## config.mk

```make
export PLATFORM = ihp-sg13g2
export DESIGN_NAME = r_return_arbiter_flat
export DESIGN_NICKNAME = d
export VERILOG_FILES = /design/src/rtl/r_return_arbiter_if.sv /design/src/rtl/r_return_arbiter.sv /design/src/flat_wrapper.sv
export SDC_FILE = /design/constraint.sdc
export NUM_CORES = 1
export LEC_CHECK = 0
export ABC_AREA = 0
export BUFFER_PORTS_ARGS = -buffer_cell sg13g2_buf_2
export CAP_MARGIN = 15
export CORE_UTILIZATION = 38
export CTS_CLUSTER_DIAMETER = 80
export DETAILED_ROUTE_END_ITERATION = 8
export PLACE_DENSITY_LB_ADDON = 0.2
export REMOVE_ABC_BUFFERS = 1
export SLEW_MARGIN = 25
export SYNTH_ARGS = -nofsm -noshare
export SYNTH_HDL_FRONTEND = slang
export SYNTH_SLANG_ARGS = --single-unit
```

## constraint.sdc

```tcl
create_clock -name clk -period 4.5 [get_ports clk]
set_clock_uncertainty 0.2 [all_clocks]
set_input_delay 0.225 -clock clk [delete_from_list [all_inputs] [get_ports clk]]
set_output_delay 0.225 -clock clk [all_outputs]
set_load 0.02 [all_outputs]
```

## src/rtl/r_return_arbiter_if.sv

```systemverilog
// ----------------------------------------------------------------------------
// r_return_arbiter_if
// Bundles the R-channel signals around r_return_arbiter: NUM_SRC packed
// incoming response streams, the single registered outgoing stream toward
// the ordering unit, and the sticky protocol-error flag.
//   master : drives src_* beats and out_ready, observes everything else
//   slave  : the arbiter itself (drives src_ready, out_*, proto_err)
// ----------------------------------------------------------------------------
interface r_return_arbiter_if #(
    parameter int NUM_SRC    = 4,
    parameter int ID_WIDTH   = 4,
    parameter int DATA_WIDTH = 64,
    parameter int RESP_WIDTH = 2
);
    localparam int SRC_W = (NUM_SRC > 1) ? $clog2(NUM_SRC) : 1;

    logic [NUM_SRC-1:0]            src_valid;
    logic [NUM_SRC-1:0]            src_ready;
    logic [NUM_SRC*ID_WIDTH-1:0]   src_id;
    logic [NUM_SRC*DATA_WIDTH-1:0] src_data;
    logic [NUM_SRC*RESP_WIDTH-1:0] src_resp;
    logic [NUM_SRC-1:0]            src_last;

    logic                          out_valid;
    logic                          out_ready;
    logic [ID_WIDTH-1:0]           out_id;
    logic [DATA_WIDTH-1:0]         out_data;
    logic [RESP_WIDTH-1:0]         out_resp;
    logic                          out_last;
    logic [SRC_W-1:0]              out_src;
    logic                          proto_err;

    modport master (
        output src_valid, src_id, src_data, src_resp, src_last, out_ready,
        input  src_ready, out_valid, out_id, out_data, out_resp, out_last,
               out_src, proto_err
    );

    modport slave (
        input  src_valid, src_id, src_data, src_resp, src_last, out_ready,
        output src_ready, out_valid, out_id, out_data, out_resp, out_last,
               out_src, proto_err
    );
endinterface

```

## src/rtl/r_return_arbiter.sv

```systemverilog
// ----------------------------------------------------------------------------
// r_return_arbiter
// Round-robin arbiter sharing one R channel between NUM_SRC response buffers.
// A grant is locked from the first beat of a burst until its last beat (or a
// forced release after MAX_BEATS beats, which raises sticky proto_err). The
// winning beat is captured in a single registered output stage tagged with
// the source index.
// Ports:
//   clk   : clock, rising edge
//   rst_n : asynchronous reset, active low
//   bus   : r_return_arbiter_if.slave (src_* in, src_ready out, out_* out,
//           out_ready in, proto_err out)
// ----------------------------------------------------------------------------
module r_return_arbiter #(
    parameter int NUM_SRC    = 4,
    parameter int ID_WIDTH   = 4,
    parameter int DATA_WIDTH = 64,
    parameter int RESP_WIDTH = 2,
    parameter int MAX_BEATS  = 256
) (
    input  logic                clk,
    input  logic                rst_n,
    r_return_arbiter_if.slave   bus
);
    localparam int SRC_W = (NUM_SRC > 1) ? $clog2(NUM_SRC) : 1;
    localparam int CNT_W = $clog2(MAX_BEATS + 1);
    localparam logic [SRC_W-1:0] LAST_IDX  = SRC_W'(NUM_SRC - 1);
    localparam logic [CNT_W-1:0] CNT_LIMIT = CNT_W'(MAX_BEATS - 1);

    typedef enum logic [0:0] {
        ST_IDLE  = 1'b0,
        ST_BURST = 1'b1
    } state_e;

    state_e                  state_q, state_d;
    logic [SRC_W-1:0]        rr_ptr_q, rr_ptr_d;
    logic [SRC_W-1:0]        lock_src_q, lock_src_d;
    logic [CNT_W-1:0]        beat_cnt_q, beat_cnt_d;
    logic                    proto_err_q, proto_err_d;
    logic                    out_valid_q, out_valid_d;
    logic [ID_WIDTH-1:0]     out_id_q, out_id_d;
    logic [DATA_WIDTH-1:0]   out_data_q, out_data_d;
    logic [RESP_WIDTH-1:0]   out_resp_q, out_resp_d;
    logic                    out_last_q, out_last_d;
    logic [SRC_W-1:0]        out_src_q, out_src_d;

    logic                    rr_found_s;
    logic [SRC_W-1:0]        rr_gnt_s;
    logic [SRC_W-1:0]        sel_src_s;
    logic                    sel_req_s;
    logic                    slot_free_s;
    logic [NUM_SRC-1:0]      src_ready_s;
    logic                    xfer_s;
    logic                    sel_last_s;

    // Successor index with explicit wrap so NUM_SRC need not be a power of two.
    function automatic logic [SRC_W-1:0] next_idx(input logic [SRC_W-1:0] idx);
        logic [SRC_W-1:0] nxt;
        if (idx == LAST_IDX) begin
            nxt = {SRC_W{1'b0}};
        end else begin
            nxt = idx + SRC_W'(1);
        end
        return nxt;
    endfunction

    // Round-robin search: first valid source starting at rr_ptr, wrapping.
    always_comb begin : rr_search
        int               cand;
        logic [SRC_W-1:0] cand_idx;
        cand       = 0;
        cand_idx   = {SRC_W{1'b0}};
        rr_found_s = 1'b0;
        rr_gnt_s   = {SRC_W{1'b0}};
        for (int i = 0; i < NUM_SRC; i++) begin
            cand = int'(rr_ptr_q) + i;
            if (cand >= NUM_SRC) begin
                cand = cand - NUM_SRC;
            end else begin
                cand = cand;
            end
            cand_idx = SRC_W'(cand);
            if (!rr_found_s && bus.src_valid[cand_idx]) begin
                rr_found_s = 1'b1;
                rr_gnt_s   = cand_idx;
            end else begin
                rr_found_s = rr_found_s;
            end
        end
    end

    // Grant selection: the locked source owns the channel during a burst,
    // even while it has no valid beat.
    always_comb begin
        if (state_q == ST_BURST) begin
            sel_src_s = lock_src_q;
            sel_req_s = 1'b1;
        end else begin
            sel_src_s = rr_gnt_s;
            sel_req_s = rr_found_s;
        end
    end

    assign slot_free_s = ~out_valid_q | bus.out_ready;

    // One-hot ready toward the granted source; held low while in reset.
    always_comb begin
        src_ready_s = {NUM_SRC{1'b0}};
        if (rst_n && sel_req_s && slot_free_s) begin
            src_ready_s[sel_src_s] = 1'b1;
        end else begin
            src_ready_s = {NUM_SRC{1'b0}};
        end
    end

    assign xfer_s     = bus.src_valid[sel_src_s] & src_ready_s[sel_src_s];
    assign sel_last_s = bus.src_last[sel_src_s];

    // Next-state: output stage load/drain plus burst lock FSM.
    always_comb begin
        state_d     = state_q;
        rr_ptr_d    = rr_ptr_q;
        lock_src_d  = lock_src_q;
        beat_cnt_d  = beat_cnt_q;
        proto_err_d = proto_err_q;
        out_valid_d = out_valid_q;
        out_id_d    = out_id_q;
        out_data_d  = out_data_q;
        out_resp_d  = out_resp_q;
        out_last_d  = out_last_q;
        out_src_d   = out_src_q;

        if (xfer_s) begin
            out_valid_d = 1'b1;
            out_id_d    = bus.src_id[int'(sel_src_s)*ID_WIDTH +: ID_WIDTH];
            out_data_d  = bus.src_data[int'(sel_src_s)*DATA_WIDTH +: DATA_WIDTH];
            out_resp_d  = bus.src_resp[int'(sel_src_s)*RESP_WIDTH +: RESP_WIDTH];
            out_last_d  = sel_last_s;
            out_src_d   = sel_src_s;
        end else if (bus.out_ready) begin
            out_valid_d = 1'b0;
        end else begin
            out_valid_d = out_valid_q;
        end

        case (state_q)
            ST_IDLE: begin
                if (xfer_s && !sel_last_s) begin
                    state_d    = ST_BURST;
                    lock_src_d = sel_src_s;
                    beat_cnt_d = CNT_W'(1);
                end else if (xfer_s) begin
                    rr_ptr_d = next_idx(sel_src_s);
                end else begin
                    state_d = ST_IDLE;
                end
            end
            ST_BURST: begin
                if (xfer_s) begin
                    // A burst reaching MAX_BEATS without last is released as if
                    // it had ended, so one broken source cannot stall the rest.
                    if (sel_last_s || (beat_cnt_q == CNT_LIMIT)) begin
                        state_d    = ST_IDLE;
                        rr_ptr_d   = next_idx(lock_src_q);
                        beat_cnt_d = {CNT_W{1'b0}};
                        if (!sel_last_s) begin
                            proto_err_d = 1'b1;
                        end else begin
                            proto_err_d = proto_err_q;
                        end
                    end else begin
                        beat_cnt_d = beat_cnt_q + CNT_W'(1);
                    end
                end else begin
                    state_d = ST_BURST;
                end
            end
            default: begin
                state_d    = ST_IDLE;
                beat_cnt_d = {CNT_W{1'b0}};
            end
        endcase
    end

    // State and output-stage registers with asynchronous reset.
    always_ff @(posedge clk or negedge rst_n) begin
        if (!rst_n) begin
            state_q     <= ST_IDLE;
            rr_ptr_q    <= {SRC_W{1'b0}};
            lock_src_q  <= {SRC_W{1'b0}};
            beat_cnt_q  <= {CNT_W{1'b0}};
            proto_err_q <= 1'b0;
            out_valid_q <= 1'b0;
            out_id_q    <= {ID_WIDTH{1'b0}};
            out_data_q  <= {DATA_WIDTH{1'b0}};
            out_resp_q  <= {RESP_WIDTH{1'b0}};
            out_last_q  <= 1'b0;
            out_src_q   <= {SRC_W{1'b0}};
        end else begin
            state_q     <= state_d;
            rr_ptr_q    <= rr_ptr_d;
            lock_src_q  <= lock_src_d;
            beat_cnt_q  <= beat_cnt_d;
            proto_err_q <= proto_err_d;
            out_valid_q <= out_valid_d;
            out_id_q    <= out_id_d;
            out_data_q  <= out_data_d;
            out_resp_q  <= out_resp_d;
            out_last_q  <= out_last_d;
            out_src_q   <= out_src_d;
        end
    end

    assign bus.src_ready = src_ready_s;
    assign bus.out_valid = out_valid_q;
    assign bus.out_id    = out_id_q;
    assign bus.out_data  = out_data_q;
    assign bus.out_resp  = out_resp_q;
    assign bus.out_last  = out_last_q;
    assign bus.out_src   = out_src_q;
    assign bus.proto_err = proto_err_q;

endmodule

```

## src/flat_wrapper.sv

```systemverilog
// flat-port wrapper written by rule: the top's interface ports become plain ports
module r_return_arbiter_flat 
#(
    parameter int NUM_SRC    = 4,
    parameter int ID_WIDTH   = 4,
    parameter int DATA_WIDTH = 64,
    parameter int RESP_WIDTH = 2,
    parameter int MAX_BEATS  = 256
)
  (clk, rst_n, bus_src_valid, bus_src_id, bus_src_data, bus_src_resp, bus_src_last, bus_out_ready, bus_src_ready, bus_out_valid, bus_out_id, bus_out_data, bus_out_resp, bus_out_last, bus_out_src, bus_proto_err);
  r_return_arbiter_if #(.NUM_SRC(NUM_SRC), .ID_WIDTH(ID_WIDTH), .DATA_WIDTH(DATA_WIDTH), .RESP_WIDTH(RESP_WIDTH)) bus_i ();
  input  logic clk;
  input  logic rst_n;
  input wire logic [$bits(bus_i.src_valid)-1:0] bus_src_valid;
  input wire logic [$bits(bus_i.src_id)-1:0] bus_src_id;
  input wire logic [$bits(bus_i.src_data)-1:0] bus_src_data;
  input wire logic [$bits(bus_i.src_resp)-1:0] bus_src_resp;
  input wire logic [$bits(bus_i.src_last)-1:0] bus_src_last;
  input wire logic [$bits(bus_i.out_ready)-1:0] bus_out_ready;
  output wire logic [$bits(bus_i.src_ready)-1:0] bus_src_ready;
  output wire logic [$bits(bus_i.out_valid)-1:0] bus_out_valid;
  output wire logic [$bits(bus_i.out_id)-1:0] bus_out_id;
  output wire logic [$bits(bus_i.out_data)-1:0] bus_out_data;
  output wire logic [$bits(bus_i.out_resp)-1:0] bus_out_resp;
  output wire logic [$bits(bus_i.out_last)-1:0] bus_out_last;
  output wire logic [$bits(bus_i.out_src)-1:0] bus_out_src;
  output wire logic [$bits(bus_i.proto_err)-1:0] bus_proto_err;
  assign bus_i.src_valid = bus_src_valid;
  assign bus_i.src_id = bus_src_id;
  assign bus_i.src_data = bus_src_data;
  assign bus_i.src_resp = bus_src_resp;
  assign bus_i.src_last = bus_src_last;
  assign bus_i.out_ready = bus_out_ready;
  assign bus_src_ready = bus_i.src_ready;
  assign bus_out_valid = bus_i.out_valid;
  assign bus_out_id = bus_i.out_id;
  assign bus_out_data = bus_i.out_data;
  assign bus_out_resp = bus_i.out_resp;
  assign bus_out_last = bus_i.out_last;
  assign bus_out_src = bus_i.out_src;
  assign bus_proto_err = bus_i.proto_err;
  r_return_arbiter #(.NUM_SRC(NUM_SRC), .ID_WIDTH(ID_WIDTH), .DATA_WIDTH(DATA_WIDTH), .RESP_WIDTH(RESP_WIDTH), .MAX_BEATS(MAX_BEATS)) u_core (.clk(clk), .rst_n(rst_n), .bus(bus_i));
endmodule
```

## ihp-sg13g2_excerpts/config.mk

```make
# Some lines of ihp-sg13g2/config.mk
# The design's config.mk overrides what is set with ?=.
export DONT_USE_CELLS += \
sg13g2_lgcp_1 \
sg13g2_sighold \
sg13g2_slgcp_1 \
sg13g2_dfrbp_2
export IO_PLACER_V ?= Metal2
export IO_PLACER_H ?= Metal3
export CORE_MARGIN ?= 17.5
export PLACE_DENSITY ?= 0.65
export MIN_ROUTING_LAYER    ?= Metal2
export MAX_ROUTING_LAYER    ?= Metal5
```

## ihp-sg13g2_excerpts/tech.lef

```lef
# Some lines of ihp-sg13g2/lef/sg13g2_tech.lef
LAYER Metal1
  TYPE ROUTING ;
  DIRECTION HORIZONTAL ;
  PITCH 0.42 ;
  WIDTH 0.16 ;
END Metal1
LAYER Metal2
  TYPE ROUTING ;
  DIRECTION VERTICAL ;
  PITCH 0.48 ;
  WIDTH 0.20 ;
END Metal2
LAYER Metal3
  TYPE ROUTING ;
  DIRECTION HORIZONTAL ;
  PITCH 0.42 ;
  WIDTH 0.20 ;
END Metal3
LAYER Metal4
  TYPE ROUTING ;
  DIRECTION VERTICAL ;
  PITCH 0.48 ;
  WIDTH 0.20 ;
END Metal4
LAYER Metal5
  TYPE ROUTING ;
  DIRECTION HORIZONTAL ;
  PITCH 0.42 ;
  WIDTH 0.20 ;
END Metal5
# Some lines of ihp-sg13g2/lef/sg13g2_stdcell.lef
SITE CoreSite
  CLASS CORE ;
  SIZE 0.48 BY 3.78 ;
END CoreSite
```

## ihp-sg13g2_excerpts/setRC.tcl

```tcl
# Some lines of ihp-sg13g2/setRC.tcl
# Resistance in kohm and capacitance in pF, per um of wire. Final timing uses extracted values instead.
set_layer_rc -layer Metal2 -resistance 2.53519E-03 -capacitance 1.69121E-04
set_layer_rc -layer Metal3 -resistance 1.54329E-03 -capacitance 1.82832E-04
set_layer_rc -layer Metal4 -resistance 6.31424E-04 -capacitance 1.66454E-04
set_layer_rc -layer Metal5 -resistance 6.84051E-04 -capacitance 8.57431E-05
set_wire_rc -signal -resistance 2.07259E-03 -capacitance 1.73072E-04
set_wire_rc -clock -resistance 2.48603E-03 -capacitance 1.44812E-04
```

## ihp-sg13g2_excerpts/cells.lib

```liberty
/* Excerpt of the cell library that the flow read, with its values unchanged. It holds, for a
   selection of cell families, the type with the most total area after synthesis of run 1. It also
   covers part of the worst setup path after layout of run 1. Some of that path's arcs have their
   delay table, with only the index points near the path's slews and loads. Of an arc's conditions,
   only those that set its delay on the path are kept. The other tables are samples, cut to their
   first index points. Other cells, attributes and tables are omitted. */
/* ihp-sg13g2/lib/sg13g2_stdcell_typ_1p20V_25C.lib */
library (sg13g2_stdcell_typ_1p20V_25C) {
  delay_model : table_lookup;
  capacitive_load_unit (1,pf);
  leakage_power_unit : "1pW";
  time_unit : "1ns";
  voltage_unit : "1V";
  nom_temperature : 25;
  nom_voltage : 1.2;
  operating_conditions (sg13g2_stdcell_typ_1p20V_25C) {
    process : 1;
    temperature : 25;
    voltage : 1.2;
  }
  lu_table_template (TIMING_DELAY_7x7ds1) {
    variable_1 : input_net_transition;
    variable_2 : total_output_net_capacitance;
  }
  power_lut_template (passive_POWER_7x1ds1) {
    variable_1 : input_transition_time;
  }
  cell (sg13g2_a21oi_1) {
    area : 9.072;
    pin (Y) {
      direction : "output";
      function : "!((A1*A2)+B1)";
      timing () {
        related_pin : "B1";
        timing_sense : negative_unate;
        timing_type : combinational;
        when : "(A1 * !A2)";
        cell_rise (TIMING_DELAY_7x7ds1) {
          index_1 ("0.0186, 0.0966");
          index_2 ("0.001, 0.0234");
          values ( \
            "0.0442518, 0.177882", \
            "0.0714742, 0.213119" \
          );
        }
      }
    }
    pin (A1) {
      direction : "input";
      capacitance : 0.00301392;
    }
    pin (A2) {
      direction : "input";
      capacitance : 0.00304949;
    }
    pin (B1) {
      direction : "input";
      capacitance : 0.00287829;
    }
  }
  cell (sg13g2_buf_1) {
    area : 7.2576;
    pin (X) {
      direction : "output";
      function : "A";
      timing () {
        related_pin : "A";
        timing_sense : positive_unate;
        timing_type : combinational;
        cell_fall (TIMING_DELAY_7x7ds1) {
          index_1 ("0.0186, 0.0966");
          index_2 ("0.001, 0.0234, 0.039");
          values ( \
            "0.0526983, 0.107891, 0.142774", \
            "0.0854813, 0.142136, 0.177085" \
          );
        }
      }
    }
    pin (A) {
      direction : "input";
      capacitance : 0.00226339;
    }
  }
  cell (sg13g2_buf_16) {
    area : 45.36;
    cell_leakage_power : 1385.39;
    pin (X) {
      direction : "output";
      function : "A";
    }
    pin (A) {
      direction : "input";
      capacitance : 0.0170499;
    }
  }
  cell (sg13g2_dfrbpq_1) {
    area : 48.9888;
    cell_leakage_power : 510.516;
    pin (Q) {
      direction : "output";
      function : "IQ";
      timing () {
        related_pin : "CLK";
        timing_sense : non_unate;
        timing_type : rising_edge;
        cell_fall (TIMING_DELAY_7x7ds1) {
          index_1 ("0.0186, 0.0966");
          index_2 ("0.001, 0.0234");
          values ( \
            "0.154285, 0.209118", \
            "0.191894, 0.246853" \
          );
        }
      }
    }
    pin (CLK) {
      direction : "input";
      capacitance : 0.00276968;
      internal_power () {
        rise_power (passive_POWER_7x1ds1) {
          index_1 ("0.0186, 0.0966");
          values ( \
            "0.0110468, 0.0106605" \
          );
        }
      }
    }
    pin (D) {
      direction : "input";
      capacitance : 0.00141962;
    }
    pin (RESET_B) {
      direction : "input";
      capacitance : 0.00508666;
    }
    ff (IQ,IQN) {
      clear : "RESET_B'";
      clocked_on : "CLK";
      next_state : "D";
    }
  }
  cell (sg13g2_mux4_1) {
    area : 38.1024;
    cell_leakage_power : 464.975;
    pin (X) {
      direction : "output";
      function : "(A0*(!S0*!S1))+(A1*(S0*!S1))+(A2*(!S0*S1))+(A3*(S0*S1))";
      timing () {
        related_pin : "S0";
        timing_sense : negative_unate;
        timing_type : combinational;
        when : "(A2 * !A3 * S1)";
        cell_fall (TIMING_DELAY_7x7ds1) {
          index_1 ("0.0966, 0.174, 0.3294");
          index_2 ("0.001, 0.0234");
          values ( \
            "0.234428, 0.315231", \
            "0.259685, 0.3404", \
            "0.296848, 0.377372" \
          );
        }
      }
    }
    pin (A0) {
      direction : "input";
      capacitance : 0.0027824;
    }
    pin (A1) {
      direction : "input";
      capacitance : 0.00275974;
    }
    pin (A2) {
      direction : "input";
      capacitance : 0.00278105;
    }
    pin (A3) {
      direction : "input";
      capacitance : 0.00284281;
    }
    pin (S0) {
      direction : "input";
      capacitance : 0.00824878;
    }
    pin (S1) {
      direction : "input";
      capacitance : 0.00501805;
    }
  }
  cell (sg13g2_o21ai_1) {
    area : 9.072;
    cell_leakage_power : 126.64;
    pin (Y) {
      direction : "output";
      function : "!((A1+A2)*B1)";
    }
    pin (A1) {
      direction : "input";
      capacitance : 0.00337155;
    }
    pin (A2) {
      direction : "input";
      capacitance : 0.0033406;
    }
    pin (B1) {
      direction : "input";
      capacitance : 0.00320963;
    }
  }
  cell (sg13g2_or2_1) {
    area : 9.072;
    pin (X) {
      direction : "output";
      function : "(A+B)";
      timing () {
        related_pin : "A";
        timing_sense : positive_unate;
        timing_type : combinational;
        cell_rise (TIMING_DELAY_7x7ds1) {
          index_1 ("0.0186, 0.0966, 0.174");
          index_2 ("0.001, 0.0234");
          values ( \
            "0.0563667, 0.122341", \
            "0.0935304, 0.160028", \
            "0.117497, 0.184864" \
          );
        }
      }
      timing () {
        related_pin : "B";
        timing_sense : positive_unate;
        timing_type : combinational;
        cell_fall (TIMING_DELAY_7x7ds1) {
          index_1 ("0.0966, 0.174");
          index_2 ("0.001, 0.0234");
          values ( \
            "0.117977, 0.183621", \
            "0.140645, 0.207804" \
          );
        }
      }
    }
    pin (A) {
      direction : "input";
      capacitance : 0.00246875;
    }
    pin (B) {
      direction : "input";
      capacitance : 0.00229712;
    }
  }
}
```

=== Cells and area after synthesis of run 1, for the excerpt's cell types ===
{| class="wikitable"
|+ Cells by type
! library cell !! count !! total area (sq um)
|-
| dfrbpq_1 || 89 || 4,360.0
|-
| mux4_1 || 70 || 2,667.2
|-
| o21ai_1 || 23 || 208.7
|-
| buf_16 || 4 || 181.4
|-
| buf_1 || 11 || 79.8
|-
| a21oi_1 || 5 || 45.4
|-
| or2_1 || 4 || 36.3
|-
| other types (23) || 194 || 2,556.1
|-
| all cells || 400 || 10,134.8
|}

=== Worst setup path after layout of run 1, arc by arc ===
With extracted wires. A load is pins plus wire; the timer also models wire resistance, so a delay can differ from the table's value at that load.

* Path type: reg2reg
* Launch clock arrival: 0.2909 ns

{| class="wikitable"
|+ Arc by arc
! library cell !! pins !! edges !! wire delay to the input (ns) !! input transition (ns) !! fanout !! load capacitance (pF) !! arc delay (ns)
|-
| dfrbpq_1 || CLK to Q || rise to fall || 0.0000 || 0.0286 || 4 || 0.0145 || 0.1921
|-
| buf_1 || A to X || fall to fall || 0.0001 || 0.0526 || 7 || 0.0306 || 0.1384
|-
| or2_1 || B to X || fall to fall || 0.0005 || 0.1005 || 1 || 0.0056 || 0.1328
|-
| a21oi_1 || B1 to Y || fall to rise || 0.0001 || 0.0359 || 1 || 0.0054 || 0.0771
|-
| or2_1 || A to X || rise to rise || 0.0001 || 0.0736 || 4 || 0.0216 || 0.1433
|-
| buf_1 || A to X || rise to rise || 0.0001 || 0.0952 || 7 || 0.0760 || 0.2926
|-
| buf_1 || A to X || rise to rise || 0.0041 || 0.3128 || 6 || 0.0593 || 0.2978
|-
| buf_1 || A to X || rise to rise || 0.0010 || 0.2463 || 7 || 0.0688 || 0.3115
|-
| buf_1 || A to X || rise to rise || 0.0002 || 0.2837 || 6 || 0.0688 || 0.3193
|-
| mux4_1 || S0 to X || rise to fall || 0.0009 || 0.2841 || 1 || 0.0076 || 0.3096
|-
| mux2_1 || A1 to X || fall to fall || 0.0001 || 0.0548 || 1 || 0.0019 || 0.1148
|}

* Arrival: 2.6272 ns
* Data required time: 4.4738 ns
* Setup slack: 1.8465 ns

==> results.json, run 1 <==
{
  "path_max_fanout": 7,
  "dpl.hpwl_mm": 25.2,
  "synth_mux_area_share_pct": 39.9,
  "path_cells": "buf_1 > or2_1 > a21oi_1 > or2_1 > buf_1 > buf_1 > buf_1 > buf_1 > mux4_1 > mux2_1",
  "cts_buffers": 17,
  "cts_resized": 0,
  "start_kind": "register",
  "seqCellArea_sq_um": 4360,
  "worst_slack_ns": 1.85,
  "clkTransAtPathRegs_ns": 0.03,
  "drv_fanout": 1,
  "drc": 0,
  "syn_to_final_growth_pct": 39.3,
  "drv_slew": 0,
  "grt_util_all_layers_pct": 9.68,
  "placed_cells": 784,
  "grt_overflow_total": 0,
  "slew_headroom_pct": 85.1,
  "final_antenna_net_count": 0,
  "hp-class": "in -> reg",
  "wl_per_cell_um": 36.0,
  "insertedDiodeCount": 0,
  "synthCells": 400,
  "violations": "max-fanout violations",
  "synth.distinct_cells": 30,
  "die_w_um": 198,
  "grt_pass1_wl_mm": 42.2,
  "endpoint_kind": "register",
  "crit_top_cell": "buf_1",
  "utilization_pct": 54.6,
  "period_share_pct": 59.0,
  "finalHoldViolCount": 0,
  "via_per_inst": 6.02,
  "antenna_found_initial": 0,
  "fmax_ghz": 0.377,
  "grt_pass1_vias": 5516,
  "worst_ep_arrival_time_ns": 2.63,
  "syn-mean-instance-area_sq_um": 25.3,
  "yosysSeqAreaShare_pct": 43.0,
  "synth_comb_area_leader": "multiplexers",
  "setup-violations-final": 0,
  "total_power_mw": 5.01,
  "wl_mm": 29.2,
  "critPathRequiredTime_ns": 4.47,
  "core_sq_um": 25800,
  "synth_area_sq_um": 10100,
  "nWellTaps": 0,
  "io_pins": 370,
  "slowest_delay_ns": 0.32,
  "fp-row-count": 42,
  "layout-drive-gt1-share_pct": 48.5,
  "initial_core_util_pct": 39.2,
  "power.density_nw_per_um2": 355,
  "status": "finished, violations left",
  "layout.cells.non_filler": 809,
  "htreeDepth": 4,
  "drv_cap": 0,
  "drt_iter0_markers": 168,
  "synth_xor_area_share_pct": 0.143,
  "cts-root-buf": "buf_8",
  "clk_latency_ns": 0.29,
  "pre_cts_slack_ns": 1.78,
  "synth_simple_gate_area_share_pct": 6.71,
  "max_slew.worst_pin.slew_ns": 0.374,
  "dieArea_sq_um": 39300,
  "synth_compound_area_share_pct": 4.08,
  "vias": 4873,
  "fin_nets": 1095,
  "ys_ff_latch": 89,
  "cts_tree": "built",
  "multi_input_area_sq_um": 5150,
  "port-buffer-count": 369,
  "globalplace.congestion": 0.704,
  "rsz0062_at_grt": "false",
  "cp_slowest_cell": "buf_1",
  "nFillCells": 1408,
  "post_cts.repair.setup_buffers": 0,
  "peakVddDrop_uv": 5900,
  "clock_sinks": 89,
  "grt_max_degree": 17,
  "die_y_um": 198,
  "timing.critical_path.buf_inv": 5,
  "clk_path_buf_depth": 2,
  "leakage_nw": 841,
  "drtPass1Iterations": 4,
  "critPathKind": "reg -> reg",
  "period_minus_slack_ns": 2.65,
  "ys_warn_count": 1,
  "path_delay_family": "buffers and inverters"
}
==> power by group <==
part           internal (mW)  total (mW)  switching (mW)
sequential              1.63        1.78           0.148
clock                  0.536       0.778           0.242
combinational           1.42        2.45            1.03
total                   3.59        5.01            1.42
==> kinds of logic after synthesis <==
family	count (synthesis)
flops	89
buf+inv	49
simple gates	73
compound gates	42
xor+xnor	1
mux	146
==> worst min-delay path, delay by kind of cell <==
family	cells	cell delay (ns)
multiplexers	2	0.22
buffers and inverters	1	0.05
==> layout by cell type, fill, tap and decap left out, types with 10 or more instances in the layout <==
cell	Yosys	routed
nor3_1	12	12
dfrbpq_1	89	89
buf_16	4	16
nand3_1	13	13
mux4_1	70	70
buf_2	13	371
o21ai_1	23	23
a22oi_1	11	11
mux2_1	76	76
nand2_1	10	10
inv_1	10	17
buf_1	11	52
==> cells in the mapped netlist <==
cell | n | area (sq um)
nor2b_2 | 1 | 12.7
xor2_1 | 1 | 14.5
nand2b_2 | 2 | 29.0
buf_2 | 13 | 118
buf_8 | 3 | 70.8
inv_1 | 10 | 54.4
nand4_1 | 4 | 43.5
a21oi_2 | 1 | 14.5
dfrbpq_1 | 89 | 4360
and2_1 | 2 | 18.1
nor2_1 | 7 | 50.8
a21o_1 | 2 | 25.4
and3_1 | 2 | 25.4
nand2b_1 | 7 | 63.5
buf_1 | 11 | 79.8
buf_16 | 4 | 181
mux2_1 | 76 | 1380
a22oi_1 | 11 | 119
buf_4 | 8 | 116
or2_1 | 4 | 36.3
or3_1 | 1 | 12.7
a21oi_1 | 5 | 45.4
nor3_1 | 12 | 109
nand3_1 | 13 | 118
or4_1 | 1 | 14.5
nor2b_1 | 4 | 36.3
o21ai_1 | 23 | 209
nand2_1 | 10 | 72.6
mux4_1 | 70 | 2670
nand3b_1 | 3 | 38.1
==> repair_timing <==
action | CTS | global route
hold endpoints to repair | 1 | 0
hold buffers | 1 | 0
setup endpoints to repair | 0 | 0
==> registers in the layout, summed over array words and instances (netlist names) <==
signal                flops
u_core.bus.out_data      64
u_core.beat_cnt_q         9
u_core.bus.out_id         4
u_core.bus.out_resp       2
u_core.bus.out_src        2
u_core.lock_src_q         2
u_core.rr_ptr_q           2
u_core.bus.out_last       1
u_core.bus.out_valid      1
u_core.bus.proto_err      1
u_core.state_q            1
==> routing by layer <==
metal	wire length [um]	track usage, %	vias to the layer above
Metal1	-	-	2517
Metal3	13300	16.0	90
Metal5	5	0	-
Metal2	15200	23.4	2264
Metal4	587	0.0564	2
==> cell type report <==
class / instances / area share [%]
clock buffers: 17 / 5.31
clock inverters: 7 / 0.270
repair buffers: 424 / 26.6
inverters: 10 / 0.386
multi-input cells: 262 / 36.5
flip-flops and latches: 89 / 30.9
==> per-stage QoR <==
step / instance area, sq um / hold slack, ns / TNS [ns]
5_1_grt: 14100 / 0.0532 / 0
4_1_cts: 14100 / 0.0511 / 0
3_3_place_gp: 13300 / 0.0555 / 0
3_5_place_dp: 13300 / 0.0686 / 0
6_report: 14100 / 0.0732 / 0
2_1_floorplan: 9570 / 0.0463 / -39.93
==> path summary, 6_finish.rpt <==
kind / start / endpoint / slack (ns) / cells past startpoint
worst max register to register: u_core.state_q / u_core.bus.out_data[57] / 1.85 / 10
min in group asynchronous: rst_n / u_core.bus.out_data[59] / 0.17 / 2
max in group asynchronous: rst_n / u_core.bus.out_data[25] / 2.75 / 7
worst min-delay path: bus_src_data[87] / u_core.bus.out_data[23] / 0.07 / 3
worst min register to register: u_core.beat_cnt_q[8] / u_core.beat_cnt_q[8] / 0.07 / 2
worst max-delay path: u_core.state_q / u_core.bus.out_data[57] / 1.85 / 10
Power figures use the tool's default switching activity.
==> inputs of run 2 (changes only) <==
Clock period 4.5 ns to 2.7 ns, I/O delays scaled along.
==> run 2 against run 1 <==
The flow still finishes with violations (max-fanout violations). Via count grew 11%. Fmax is 4.9% higher. Count of clock-buffer cells in the layout unchanged. Highest routed layer unchanged. Largest cell class is now buffers.
==> results.json, run 2 (synthesized netlist as in run 1, its figures left out) <==
{
  "grt_pass1_wl_mm": 46.4,
  "violations": "max-fanout violations",
  "placed_cells": 796,
  "grt_overflow_total": 0,
  "r2r_setup_slack_ns": 0.17,
  "status": "finished, violations left",
  "p_seq_share_pct": 32.3,
  "cts-root-buf": "buf_8",
  "period_share_pct": 93.7,
  "initial_core_util_pct": 39.2,
  "die_w_um": 198,
  "nWellTaps": 0,
  "sw_frac_of_total_pct": 27.1,
  "multi_input_area_sq_um": 5160,
  "wl_mm": 32.4,
  "dpl_cell_area_sq_um": 13400,
  "fin_nets": 1236,
  "total_power_mw": 9.20,
  "drtPass1Iterations": 4,
  "post-route-cell-area_sq_um": 16300,
  "drv_cap": 0,
  "drc": 0,
  "cp_slowest_cell": "dlygate4sd3_1",
  "r2r-end": "u_core.bus.out_data[12]",
  "critPathRequiredTime_ns": 2.67,
  "drt_iter0_markers": 249,
  "utilization_pct": 63.3,
  "switching_power_mw": 2.49,
  "finalHoldViolCount": 0,
  "grt_max_degree": 17,
  "critPathKind": "reg -> reg",
  "layout-drive-gt1-share_pct": 41.9,
  "period_minus_slack_ns": 2.53,
  "peakVddDrop_uv": 16100,
  "layout.cells.non_filler": 950,
  "drv_fanout": 1,
  "rsz0062_at_grt": "false",
  "grt_util_all_layers_pct": 10.7,
  "p_comb_share_pct": 53.5,
  "dpl.hpwl_mm": 25.8,
  "final_common_cell": "buf_2",
  "antenna_found_initial": 0,
  "slowest_delay_ns": 0.39,
  "drv_slew": 0,
  "min_path_cells": 3,
  "power.density_nw_per_um2": 563,
  "leakage_nw": 759,
  "cts_tree": "built",
  "clk_latency_ns": 0.29,
  "largest_register_ffs": 64,
  "port-buffer-count": 369,
  "fmax_ghz": 0.395,
  "seqCellArea_sq_um": 4360,
  "die_y_um": 198,
  "grt_pass1_vias": 5830,
  "r2r-start": "u_core.state_q",
  "rr_worst_depth": 10,
  "clkTransAtPathRegs_ns": 0.03,
  "globalplace.congestion": 0.704,
  "clk_path_buf_depth": 2,
  "endpoint_kind": "register",
  "worst_ep_arrival_time_ns": 2.50,
  "final_cell_mix": "374 x buf_2, 130 x dlygate4sd3_1, 89 x dfrbpq_1",
  "path_cells": "inv_1 > nand3_1 > o21ai_1 > or2_1 > buf_1 > buf_2 > buf_1 > mux4_1 > dlygate4sd3_1 > mux2_1",
  "slew_headroom_pct": 85.3,
  "via_per_inst": 5.70,
  "core_sq_um": 25800,
  "vias": 5419,
  "timing.critical_path.buf_inv": 5,
  "dieArea_sq_um": 39300,
  "hold_slack_ns": 0.0139,
  "clock_sinks": 89,
  "insertedDiodeCount": 0,
  "worstSetupStartpoint": "u_core.state_q",
  "final_antenna_net_count": 0,
  "crit_top_cell": "buf_1",
  "post_cts.repair.setup_buffers": 0,
  "path_max_fanout": 8,
  "path_delay_family": "buffers and inverters",
  "cp.depth": 10,
  "setup-violations-final": 0,
  "io_pins": 370,
  "internal_power_mw": 6.71,
  "syn_to_final_growth_pct": 61.2,
  "wl_per_cell_um": 34.1,
  "cts_buffers": 17,
  "htreeDepth": 4,
  "clockPowerShare_pct": 14.2,
  "fp-row-count": 42,
  "max_slew.worst_pin.slew_ns": 0.369,
  "critical_path.endpoint": "u_core.bus.out_data[12]",
  "start_kind": "register",
  "hp-class": "in -> reg",
  "nFillCells": 1216
}
-- run 2: through the flow --
step	TNS, ns	setup WS [ns]
after floorplan	-194.73	-2.36
after global placement	0	0.626
after detailed placement	0	0.565
after CTS	0	0.187
after global routing	0	0.0140
final	0	0.171
-- run 2: repair_timing --
action                     CTS  global route
hold buffers               130             0
resized for setup            0             1
setup endpoints to repair    0             1
hold endpoints to repair    67             0
-- run 2: worst min-delay path, delay by kind of cell --
| kind | cells | cell delay (ns) |
|---|---|---|
| buffers and inverters | 1 | 0.05 |
| muxes | 2 | 0.25 |
-- run 2: how the worst min path moves through the flow --
stage | start | to | slack [ns]
3_5_place_dp | u_core.beat_cnt_q[8] | u_core.beat_cnt_q[8] | 0.07
4_1_cts | bus_src_data[47] | u_core.bus.out_data[47] | 0.001
3_3_place_gp | u_core.beat_cnt_q[8] | u_core.beat_cnt_q[8] | 0.05
6_report | bus_src_data[90] | u_core.bus.out_data[26] | 0.01
5_1_grt | bus_src_data[90] | u_core.bus.out_data[26] | 0.005
2_1_floorplan | rst_n | u_core.beat_cnt_q[0] | 0.03
-- run 2: power by group through the flow --
stage          Combinational, mW  Sequential [mW]  Clock, mW
2_1_floorplan               3.24             3.24          0
3_3_place_gp                4.12             2.98          0
3_5_place_dp                4.21             2.98          0
4_1_cts                     4.91             2.98       1.33
5_1_grt                     5.20             3.04       1.37
6_report                    4.92             2.97       1.30
-- run 2: area by class of cell --
class,instances,share of cell area (%)
multi-input combinational,262,31.6
clock buffer,17,4.59
inverter,10,0.333
sequential,89,26.7
timing repair buffer,565,36.6
clock inverter,7,0.233
-- run 2: metal layers --
metal	GRT usage [%]	wire, um	vias to the layer above	part of all wire (%)
Metal5	0	1	-	0.0031
Metal4	0.0677	658	2	2.0
Metal1	-	-	2806	-
Metal3	16.4	13900	109	43
Metal2	27.3	17900	2502	55
==> inputs of run 3 (changes only) <==
Settings changed: CORE_ASPECT_RATIO set to 1.25.
==> run 3 against run 2 <==
The flow still finishes with violations (max-fanout violations). Sequential share of layout area up 0.12 points. Cell count shrank 0.95%. Utilization shrank 0.29 points. Worst setup slack worse by 0.0072 ns. Critical path type unchanged.
==> results.json, run 3 (synthesized netlist as in run 1, its figures left out) <==
{
  "violations": "max-fanout violations",
  "clk_latency_ns": 0.29,
  "crit_top_cell": "buf_1",
  "critPathRequiredTime_ns": 2.68,
  "die_w_um": 181,
  "worst_ep_arrival_time_ns": 2.51,
  "nWellTaps": 0,
  "insertedDiodeCount": 0,
  "slew_headroom_pct": 84.2,
  "path_max_fanout": 8,
  "drc": 0,
  "clock_sinks": 89,
  "core_sq_um": 25800,
  "power.density_nw_per_um2": 565,
  "max_slew.worst_pin.slew_ns": 0.396,
  "vias": 5464,
  "dpl_cell_area_sq_um": 13400,
  "finalHoldViolCount": 0,
  "grt_pass1_wl_mm": 46.3,
  "drv_fanout": 1,
  "initial_core_util_pct": 39.2,
  "hold_slack_ns": 0.0122,
  "final_common_cell": "buf_2",
  "critPathKind": "reg -> reg",
  "endpoint_kind": "register",
  "port-buffer-count": 369,
  "setup-violations-final": 0,
  "die_y_um": 218,
  "grt_util_all_layers_pct": 10.7,
  "wl_per_cell_um": 34.1,
  "grt_pass1_vias": 5837,
  "syn_to_final_growth_pct": 60.5,
  "start_kind": "register",
  "drtPass1Iterations": 4,
  "hp-class": "in -> reg",
  "peakVddDrop_uv": 5840,
  "cts_tree": "built",
  "path_cells": "buf_1 > or2_1 > a21oi_1 > or2_1 > buf_1 > buf_1 > mux4_1 > dlygate4sd3_1 > mux2_1",
  "grt_max_degree": 17,
  "dpl.hpwl_mm": 26.0,
  "fin_nets": 1227,
  "slowest_delay_ns": 0.39,
  "drt_iter0_markers": 285,
  "largest_register_ffs": 64,
  "top_layer": "Metal4",
  "fin_setup_tns_ns": 0,
  "route.metal3.wl_mm": 12.3,
  "clk_path_buf_depth": 2,
  "wl_mm": 32.1,
  "layout-drive-gt1-share_pct": 42.6,
  "wl_metal4_mm": 1.25,
  "clkTransAtPathRegs_ns": 0.03,
  "period_minus_slack_ns": 2.54,
  "fp-row-count": 47,
  "status": "finished, violations left",
  "final_antenna_net_count": 0,
  "dieArea_sq_um": 39400,
  "via_per_inst": 5.81,
  "drv_slew": 0,
  "fmax_ghz": 0.394,
  "final_cell_mix": "377 x buf_2, 126 x dlygate4sd3_1, 89 x dfrbpq_1",
  "htreeDepth": 4,
  "nFillCells": 1211,
  "seqCellArea_sq_um": 4360,
  "grt_overflow_total": 0,
  "globalplace.congestion": 0.667,
  "drv_cap": 0,
  "rsz0062_at_grt": "false",
  "cts_buffers": 17,
  "period_share_pct": 93.9,
  "io_pins": 370,
  "leakage_nw": 763,
  "post-route-cell-area_sq_um": 16300,
  "wl_metal2_mm": 18.5,
  "cp_slowest_cell": "dlygate4sd3_1",
  "antenna_found_initial": 0,
  "multi_input_area_sq_um": 5150,
  "cts-root-buf": "buf_8"
}
-- run 3: changes by cell type in the layout (fill, tap and decap cells not counted), sizes merged --
cell         delta
buf             -5
dlygate4sd3     -4
-- run 3: worst paths after layout --
kind                       slack [ns]            startpoint  cells after the start                      end
hold / removal                   0.01      bus_src_data[86]                      3  u_core.bus.out_data[22]
hold reg to reg                  0.08  u_core.beat_cnt_q[8]                      2     u_core.beat_cnt_q[8]
setup reg to reg                 0.16        u_core.state_q                      9  u_core.bus.out_data[62]
min in group asynchronous        0.06                 rst_n                      2   u_core.bus.out_data[9]
setup / recovery                 0.16        u_core.state_q                      9  u_core.bus.out_data[62]
max in group asynchronous        1.29                 rst_n                      6    u_core.bus.out_src[1]
-- run 3: layer usage --
layer | global-route usage (%) | vias up
Metal3 | 14.6 | 167
Metal1 | - | 2780
Metal2 | 29.5 | 2517
Metal5 | 0 | -
Metal4 | 0.520 | 0
-- run 3: area by class of cell --
cell class | instances | share of cell area [%]
Clock buffer | 17 | 4.61
Clock inverter | 7 | 0.234
Inverter | 10 | 0.335
Multi-Input combinational cell | 262 | 31.7
Sequential cell | 89 | 26.8
Timing Repair Buffer | 556 | 36.3
-- run 3: timing repair --
action                     in CTS  in global routing
setup buffers                   0                  0
hold buffers                  122                  4
setup endpoints to repair       0                  8
hold endpoints to repair       62                  2
resized for setup               0                  1
-- run 3: per-stage QoR --
stage,util (%),power [mW],cells,setup WS (ns)
global placement,51.9,7.10,791,0.486
global route,63.0,9.60,941,0.0394
floorplan,-,6.47,361,-2.36
CTS,62.7,9.18,937,0.0554
finish,63.0,9.18,941,0.164
detailed placement,51.9,7.17,791,0.428
-- run 3: worst max-delay path, delay by kind of cell (launching register included) --
family                 cells  cell delay (ns)
AO/OA/AOI/OAI              1             0.08
buffers and inverters      4             1.15
flip-flops                 1             0.19
multiplexers               2             0.40
AND/OR/NAND/NOR            2             0.40
-- run 3: report_power, final --
| part | switching, mW | internal, mW |
|---|---|---|
| Combinational | 1.82 | 3.09 |
| Clock | 0.411 | 0.893 |
| Sequential | 0.247 | 2.72 |
| Total | 2.48 | 6.71 |
